$ cat src/rtl/seg_scan_ctrl.sv
// seg_scan_ctrl: round-robin scan of a multiplexed common-anode 7-segment bank
// with brightness PWM, ghost blanking and leading-zero blanking.
module seg_scan_ctrl #(
    parameter int NDIG     = 8,
    parameter int PRESCALE = 10000
) (
    input  logic       CLK,
    input  logic       RESET,
    input  logic       WR_EN,
    input  logic [2:0] WR_ADDR,
    input  logic [3:0] WR_DATA,
    input  logic [7:0] EN_MASK,
    input  logic [3:0] BRIGHT,
    input  logic       LZB,
    output logic [6:0] SEG_C,
    output logic [7:0] SEG_SEL,
    output logic       FRAME_DONE
);
    localparam int PW = $clog2(PRESCALE);
    localparam logic [7:0] VALID = 8'((1 << NDIG) - 1);
    localparam logic [6:0] SEG_LUT [16] = '{
        7'h3F, 7'h06, 7'h5B, 7'h4F, 7'h66, 7'h6D, 7'h7D, 7'h07,
        7'h7F, 7'h6F, 7'h77, 7'h7C, 7'h39, 7'h5E, 7'h79, 7'h71
    };

    // Unused upper entries stay zero so the leading-zero scan can cover all 8.
    logic [3:0]    dig [8];
    logic [2:0]    ptr, ptr_nxt, lo_idx, hi_idx;
    logic [PW-1:0] pre;
    logic [3:0]    pwm;
    logic [7:0]    mask;
    logic          tick, wrap, dark, lead_zero, hi_found;

    always_comb begin
        mask      = EN_MASK & VALID;
        tick      = pre == PW'(PRESCALE - 1);
        lo_idx    = ptr;
        hi_idx    = ptr;
        hi_found  = 1'b0;
        lead_zero = 1'b1;
        for (int i = 7; i >= 0; i--) begin
            if (mask[i]) begin
                lo_idx = 3'(i);
                if (3'(i) > ptr) begin
                    hi_idx   = 3'(i);
                    hi_found = 1'b1;
                end
            end
            if (3'(i) >= ptr && dig[i] != 4'h0) lead_zero = 1'b0;
        end
        // With nothing enabled lo_idx keeps its default, so the pointer holds.
        ptr_nxt = hi_found ? hi_idx : lo_idx;
        wrap    = tick && (|mask) && ptr_nxt <= ptr;
        dark    = pre == '0 || !mask[ptr] || pwm > BRIGHT || (LZB && ptr != 3'd0 && lead_zero);
    end

    always_ff @(posedge CLK or posedge RESET) begin
        if (RESET) begin
            for (int k = 0; k < 8; k++) dig[k] <= 4'h0;
            ptr        <= '0;
            pre        <= '0;
            pwm        <= '0;
            SEG_SEL    <= 8'hFF;
            SEG_C      <= 7'h00;
            FRAME_DONE <= 1'b0;
        end else begin
            if (WR_EN && int'(WR_ADDR) < NDIG) dig[WR_ADDR] <= WR_DATA;
            pre        <= tick ? '0 : pre + 1'b1;
            if (tick) ptr <= ptr_nxt;
            pwm        <= pwm + 1'b1;
            SEG_SEL    <= dark ? 8'hFF : ~(8'h01 << ptr);
            SEG_C      <= dark ? 7'h00 : SEG_LUT[dig[ptr]];
            FRAME_DONE <= wrap;
        end
    end
endmodule

$ cat config.mk
export PLATFORM = ihp-sg13g2
export DESIGN_NAME = seg_scan_ctrl
export DESIGN_NICKNAME = d
export VERILOG_FILES = /design/src/rtl/seg_scan_ctrl.sv
export SDC_FILE = /design/constraint.sdc
export NUM_CORES = 1
export LEC_CHECK = 0
export BUFFER_PORTS_ARGS = -buffer_cell sg13g2_buf_2
export CELL_PAD_IN_SITES_DETAIL_PLACEMENT = 0
export CELL_PAD_IN_SITES_GLOBAL_PLACEMENT = 1
export CORE_UTILIZATION = 40
export DETAILED_ROUTE_END_ITERATION = 8
export GPL_ROUTABILITY_DRIVEN = 0
export PLACE_DENSITY_LB_ADDON = 0.1
export SYNTH_ARGS = -nofsm -noshare
export SYNTH_HDL_FRONTEND = slang
export SYNTH_SLANG_ARGS = --single-unit
export TNS_END_PERCENT = 20
$ cat constraint.sdc
create_clock -name CLK -period 2.25 [get_ports CLK]
set_input_delay 0.45 -clock CLK [delete_from_list [all_inputs] [get_ports CLK]]
set_output_delay 0.45 -clock CLK [all_outputs]
set_load 0.01 [all_outputs]
-- Word-level counts from Yosys, hierarchy flattened
Memories as Yosys holds them, arrays and structs flattened.
Index checks and enable logic that the tools add are counted.
- memories: 1
- word-level logic and storage cells: 129
- memory bits (read-only): 112
- register bits: 69
- bits of input ports: 23
- output and inout bits: 16
- memory list (memory ; depth ; width ; read ports ; clocked after memory_dff ; write ports ; line ; text):
    (no name shown) ; 16 ; 7 ; 1 ; 0 ; 0 ; 72 ; SEG_C <= dark ? 7'h00 : SEG_LUT[dig[ptr]];
- multiplexer cells: 58
- reductions and logical operators: 27
- equality and inequality tests: 1
- shift-type cells: 1
- bitwise gates (word level): 4
- $add $sub $neg: 2
- magnitude comparators: 21
- operators with widths (kind ; number):
    3-bit 2-to-1 mux ; 23
    32-bit bitwise mux ; 1
    4-bit nonzero test ; 8
    1-bit 2-to-1 mux ; 23
    7-bit 2-to-1 mux ; 3
    14-bit by 1-bit adder with 14-bit output, second input constant ; 1
    14-bit == test, second input constant ; 1
    14-bit logical NOT ; 1
    14-bit 2-to-1 mux ; 1
    4-bit binary-select mux with 3-bit select ; 1
    4-bit demux with 3-bit select ; 1
    3-bit > comparator, first input constant ; 4
    1-bit logical AND ; 12
    4-bit 2-to-1 mux ; 3
    3-bit >= comparator, first input constant ; 3
    4-bit >= comparator, second input constant ; 2
    8-bit 2-to-1 mux ; 1
    3-bit inverter with 4-bit output ; 2
    8-bit inverter ; 1
    8-bit OR reduction ; 1
    1-bit by 3-bit left shift with 8-bit output, first input constant ; 1
    1-bit by 3-bit >= comparator with 1-bit output, first input constant ; 2
    2-bit by 3-bit >= comparator with 1-bit output, first input constant ; 2
    2-bit by 3-bit > comparator with 1-bit output, first input constant ; 2
    12 further kinds ; 14

-- Logic depth before layout (Yosys ltp)
Gate-level depths: netlist (run 1).
- depth in word-level cells: 18
- mapped depth: 9

-- Worst setup path before layout (run 1)
OpenSTA, ideal clock, no wires.
- kind: input to register
- from: input port EN_MASK[0]
- to: register SEG_C[1]
- library setup time: 139 ps
- buffers on the path: 1
- arrival: 1175 ps
- stages on the path: 7
- slack: 936 ps
- path through: mux2_1 -> and2_1 -> o21ai_1 -> nor4_2 -> o21ai_1 -> buf_8 -> a221oi_1
- cells in the longest elaborated chain, start to end: 7
- RTL lines (what ; line ; text):
    start: declaration ; 12 ; input logic [7:0] EN_MASK,
    1-bit binary-select mux with 3-bit select ; 54 ; dark = pre == '0 || !mask[ptr] || pwm > BRIGHT || (LZB && ptr != 3'd0 && lead_zero);
    1-bit 2-to-1 mux (not written as such) ; 54 ;
    1-bit logical NOT ; 54 ;
    1-bit logical OR (3 in a row) ; 54 ;
    7-bit 2-to-1 mux ; 72 ;
    end signal: assignment ; 72 ;
    end: declaration ; 15 ; output logic [6:0] SEG_C,
Every way passes these cells. The select of a mux whose other input is x is not followed.
A chain may end at the register's enable or synchronous reset.

-- Worst setup path in the final report (run 1)
- from: register ptr[1]
- to: register SEG_SEL[1]
- cells in the longest elaborated chain, start to end: 12
- RTL lines (what ; line ; text):
    start: declaration ; 28 ; logic [2:0] ptr, ptr_nxt, lo_idx, hi_idx;
    start signal: assignment ; 69 ; if (tick) ptr <= ptr_nxt;
    3-bit >= comparator ; 49 ; if (3'(i) >= ptr && dig[i] != 4'h0) lead_zero = 1'b0;
    1-bit logical AND ; 49 ;
    1-bit 2-to-1 mux (7 in a row) ; 49 ;
    1-bit logical AND ; 54 ;
    1-bit logical OR ; 54 ;
    8-bit 2-to-1 mux * ; 71 ; SEG_SEL <= dark ? 8'hFF : ~(8'h01 << ptr);
    end signal: assignment ; 71 ;
    end: declaration ; 16 ; output logic [7:0] SEG_SEL,
Mark *: on every way between the ends. The rest lies on a longest branch, timed or not. The select of a mux whose other input is x is not followed.

==> results of run 1 <==
[cell families after synthesis]
| group | count (synthesis) | synth area share (%) |
|---|---|---|
| compound gates | 51 | 7.52 |
| xor+xnor | 16 | 3.43 |
| mux | 51 | 14.6 |
| flops | 69 | 49.9 |
| buf+inv | 38 | 5.73 |
| simple gates | 134 | 18.9 |
[critical path: stages (launching register included)]
cell and delay, ns:
dfrbpq_1 0.22, buf_1 0.17, buf_1 0.15, mux2_1 0.14, and2_1 0.09, o21ai_1 0.08
nor4_2 0.13, o21ai_1 0.26, buf_2 0.20, nor4_1 0.11
[layer usage]
| layer | part of all wire (%) | wire length [um] | up-vias |
|---|---|---|---|
| Metal4 | 1.9 | 221 | 0 |
| Metal1 | - | - | 1459 |
| Metal5 | 0 | 0 | - |
| Metal3 | 47 | 5450 | 34 |
| Metal2 | 51 | 5890 | 1254 |
[flip-flops by register name, indices dropped and copies added, names as in the netlist]
signal,cells
dig,32
pre,14
SEG_SEL,8
SEG_C,7
pwm,4
ptr,3
FRAME_DONE,1
[final cells by class]
cell class / count / area share [%]
Sequential cell: 69 / 45.1
Multi-Input combinational cell: 252 / 40.2
Timing Repair Buffer: 64 / 7.16
Clock buffer: 17 / 5.23
Inverter: 21 / 1.57
Clock inverter: 11 / 0.799
[report_power, final]
group | internal [mW] | switching, mW | total [mW]
clock | 0.549 | 0.347 | 0.897
sequential | 1.83 | 0.0700 | 1.90
combinational | 0.157 | 0.148 | 0.306
total | 2.54 | 0.565 | 3.10
[synth_stat cells (9+ instances only)]
master	instances
nor2_1	20
a21oi_1	15
nand2_1	28
a22oi_1	10
nor3_1	9
inv_1	19
mux2_1	47
o21ai_1	20
nand3_1	11
dfrbpq_1	69
nand2b_1	9
nor4_1	11
[layout by cell type (no fill, tap or decap), drive strengths merged]
cell type and count:
a21o 2, a21oi 15, a221oi 4, a22oi 10
and2 9, and3 4, and4 1, buf 81
dfrbpq 69, inv 32, mux2 48, mux4 3
nand2 28, nand2b 9, nand3 11, nand4 5
nor2 21, nor2b 8, nor3 16, nor4 14
o21ai 20, or2 5, or3 3, xnor2 8
xor2 8
[path summary, 6_finish.rpt]
kind,start,end,cells past startpoint
max,ptr[1],SEG_SEL[1],9
min,pre[3],pre[3],1
max reg2reg,ptr[1],SEG_SEL[1],9
min reg2reg,pre[3],pre[3],1
max in group asynchronous,RESET,dig[29],4
min in group asynchronous,RESET,pre[0],2
[through the flow]
| step | power (mW) | setup WS [ns] |
|---|---|---|
| 6_report | 3.10 | 0.557 |
| 5_1_grt | 3.22 | 0.400 |
| 4_1_cts | 3.13 | 0.551 |
| 3_5_place_dp | 2.22 | 0.552 |
| 3_3_place_gp | 2.22 | 0.590 |
| 2_1_floorplan | 2.12 | 0.388 |
==> key figures, run 1 <==
Route
  • Final WL: roughly 12,000 um
  • Final ANT Viol Nets: 0
  • Initial DRC count: ~130
  • Routed WL per cell: 26.7 um
  • Via/cell ratio: roughly 6.3
  • DRC: 0
  • Routed vias: roughly 2,700
  • Pre-antenna DRT Iters: 4

Hold path
  • HP Class: flop to flop

Die
  • Initial Utilization: 40.7%
  • Die height: roughly 170 um
  • Core area: 16,700 sq um
  • FP Rows: 34
  • Num ports: 39
  • Die X: 165 um
  • Die Footprint: approximately 27,000 sq um
  • Tapcell Cnt: 0

Setup path
  • WP data required: roughly 2.4 ns
  • Internal reg-to-reg setup slack: approximately 0.56 ns
  • Worst Path Arrival: roughly 1.9 ns
  • Worst-path maximum fanout: 8
  • Setup Crit Path Kind: flop to flop
  • CP Launch Type: flop
  • CP endpoint kind: flop

Synth
  • Synth warn: 1
  • Cells after Synth: approximately 360
  • Post-Syn Area: about 6800 sq um
  • Synth top area share: 49.9%
  • Post-Syn Area per Cell: between 15 and 20 sq um
  • Largest cells by area after synthesis: dfrbpq_1, mux2_1, nand2_1
  • Main synth FF type: dfrbpq_1
  • Count of cell types in the netlist: 34
  • Post-synthesis net count: roughly 380
  • Sequential area share after synthesis: approximately 50%
  • Number of synthesized register bits: between 60 and 70
  • Leading area contributor after synthesis: dfrbpq_1

Global route
  • Largest net degree at the start of global routing: 17
  • GRT Metal3 Usage: between 10% and 20%
  • Global-route wire length before repair: 18,900 um
  • Metal2 Use GR: between 10 and 15%
  • GRT overflow: 0
  • Initial antenna violation count: 0
  • Metal4 GRT Util: 0.271%
  • GRT Util Overall: 6.13%
  • Number of global-route vias before repair: around 3,000
  • GR peak layer: Metal2

STA
  • Worst-Margin Slew: 0.446 ns
  • Final setup violation count: 0
  • Fin Hold WS: around 0.3 ns
  • RSZ-0062 raised after global routing: no
  • Pins Over Slew Limit: 0
  • Setup Skew: between 0.004 and 0.005 ns
  • Slew headroom: between 80 and 90%
  • Max frequency: between 500 and 600 MHz
  • Final Cycle Share: 75.2%
  • Setup_tns: 0 ns
  • Final min period: ~1.7 ns
  • Final hold violation count: 0
  • Max-fanout violation count: 1

Clock tree
  • CTS H-tree lvls: 4
  • Total CTS buffers: 17
  • Worst-path clk slew: about 0.03 ns
  • CTS Root Cell: buf_4
  • Number of setup buffers added after CTS: 0
  • CTS Hold Bufs: 0
  • Resized cells post-CTS: 0
  • Clock sinks: 69
  • CTS tree: done
  • CTS max path bufs: 2
  • Clock latency on the worst-skew pair: between 0.3 and 0.4 ns

Final layout
  • Layout Nets: around 450
  • Share of cells above drive strength 1: approximately 17%
  • Final Instance Area: ~7500 sq um
  • ANT cells: 0
  • Layout Cells excl Fill: 434
  • Area occupied by multi-input gates: about 3000 sq um
  • Fillcell total: 983
  • Util after Layout: a little under half
  • Sequential cell area: 3380 sq um
  • Area grow syn2layout: 10.6%

Place
  • Cells after DPL: just over 400
  • DP Area: 7050 sq um
  • Dpl hpwl: 8890 um
  • PortBufs: 38

Pwr
  • Static Leakage: between 600 and 700 nW
  • PD cells: approximately 410 nW/um^2
  • Worst VDD drop: between 0.01 and 0.015 V

Run
  • Max_cap viols: 0

Outcome
  • Failing checks: fanout limit
  • Outcome: complete, but fails checks
(Power assumes the default switching activity.)
==> inputs of run 2 (changes only) <==
==> constraint.sdc (replaced) <==
create_clock -name CLK -period 1.7 [get_ports CLK]
set_input_delay 0.34 -clock CLK [delete_from_list [all_inputs] [get_ports CLK]]
set_output_delay 0.34 -clock CLK [all_outputs]
set_load 0.01 [all_outputs]
==> key figures, run 2 (synthesis results as in run 1) <==
Outcome
  • Failing checks: fanout limit
  • Outcome: complete, but fails checks

Route
  • Initial DRC count: about 180
  • DRC: 0
  • Metal4 WL: between 80 and 90 um
  • Routed WL per cell: 26.8 um
  • Final WL: between 10,000 and 15,000 um
  • Metal3 wire len: between 5000 and 6000 um
  • Metal2 wire length: 6230 um
  • Final ANT Viol Nets: 0
  • Routed vias: between 2,000 and 3,000
  • Via/cell ratio: 6.36
  • Pre-antenna DRT Iters: 6

STA
  • Setup_tns: 0 ns
  • Max frequency: ~690 MHz
  • Pins Over Slew Limit: 0
  • Final min period: roughly 1.4 ns
  • RSZ-0062 raised after global routing: no
  • Final setup violation count: 0
  • Setup Skew: 0.00508 ns
  • Final Cycle Share: ~85%
  • Slew headroom: 83.0%
  • Worst-Margin Slew: roughly 0.43 ns
  • Max-fanout violation count: 1
  • Final hold violation count: 0

Global route
  • Global-route wire length before repair: approximately 19,000 um
  • Largest net degree at the start of global routing: 17
  • GRT overflow: 0
  • Initial antenna violation count: 0
  • Number of global-route vias before repair: between 2,000 and 3,000
  • GRT Util Overall: 6.20%

Die
  • Tapcell Cnt: 0
  • Core area: ~17,000 sq um
  • Die X: 165 um
  • Initial Utilization: around 41%
  • Num ports: 39
  • Die Footprint: around 27,000 sq um
  • Die height: approximately 170 um
  • FP Rows: 34

Setup path
  • Reg2reg start: ptr[0]
  • CP endpoint kind: flop
  • Setup Crit Path Kind: flop to flop
  • CP Launch Type: flop
  • Worst-path maximum fanout: 8
  • Crit. Startpoint: ptr[0]
  • WP data required: approximately 1.9 ns
  • Worst Path Arrival: between 1.5 and 2 ns

Hold path
  • HP Class: input pin to asynchronous set/reset pin

Final layout
  • Share of cells above drive strength 1: between 10% and 20%
  • Util after Layout: a little under half
  • Layout Cells excl Fill: between 400 and 500
  • Largest register by flop count: dig
  • Layout Nets: between 400 and 500
  • Regs by FF count: dig: 32 flops, pre: 14 flops, SEG_SEL: 8 flops
  • ANT cells: 0
  • Largest register FFs: 32
  • Most frequent cells in the layout: dfrbpq_1, mux2_1, buf_2
  • Area grow syn2layout: 11.6%
  • Commonest non-fill, non-tap cell in the layout: dfrbpq_1

Clock tree
  • CTS Hold Bufs: 0
  • CTS tree: done
  • CTS Root Cell: buf_4
  • Number of setup buffers added after CTS: 0
  • Resized cells post-CTS: 0
  • Worst-path clk slew: approximately 0.030 ns
  • Clock sinks: roughly 70
  • CTS H-tree lvls: 4
  • Clock latency on the worst-skew pair: 0.33 ns
  • Total CTS buffers: 17
  • CTS max path bufs: 2

Place
  • PortBufs: 38
  • Dpl hpwl: roughly 9000 um
  • Cells after DPL: 414

Run
  • Max_cap viols: 0

Pwr
  • Static Leakage: between 600 and 700 nW
  • PD cells: 543 nW/um^2
  • Worst VDD drop: 0.00347 V
==> run 2: worst paths after layout <==
kind                            endpoint  slack [ns]  depth (start not counted)
worst max-delay path            SEG_C[1]        0.26                          7
worst min-delay path             dig[22]        0.22                          2
worst max register to register  SEG_C[1]        0.26                          7
worst min register to register    pre[5]        0.29                          1
max in group asynchronous       SEG_C[6]        0.96                          4
min in group CLK                 dig[15]        0.26                          2
==> run 2: power breakdown <==
part | switching, mW | internal [mW]
Combinational | 0.196 | 0.210
Sequential | 0.0954 | 2.42
Clock | 0.457 | 0.727
==> run 2: critical path: stages (launching register included) <==
cell,delay (ns)
dfrbpq_1,0.23
buf_1,0.21
mux4_1,0.29
nand2_1,0.07
and2_1,0.19
nand2_1,0.13
o21ai_1,0.11
a221oi_1,0.09
==> run 2: area by class of cell <==
| class | count | area (sq um) |
|---|---|---|
| Clock buffer | 17 | 392 |
| Clock inverter | 11 | 59.9 |
| Fill cell | 1019 | 9090 |
| Inverter | 21 | 120 |
| Multi-Input combinational cell | 252 | 3010 |
| Sequential cell | 69 | 3380 |
| Timing Repair Buffer | 72 | 601 |
==> run 2: stage by stage <==
stage	power (mW)	area [sq um]	hold WS (ns)	worst slack [ns]
2_1_floorplan	2.80	6780	0.268	0.496
3_3_place_gp	2.94	7110	0.282	0.303
3_5_place_dp	2.94	7110	0.287	0.270
4_1_cts	4.14	7560	0.204	0.284
5_1_grt	4.27	7560	0.189	0.143
6_report	4.11	7560	0.219	0.257
==> run 2: per-layer routing <==
layer / GRT usage [%] / share of wire, %
Metal3: 10.4 / 47
Metal2: 14.9 / 53
Metal4: 0 / 0.74
Metal5: 0 / 0.051
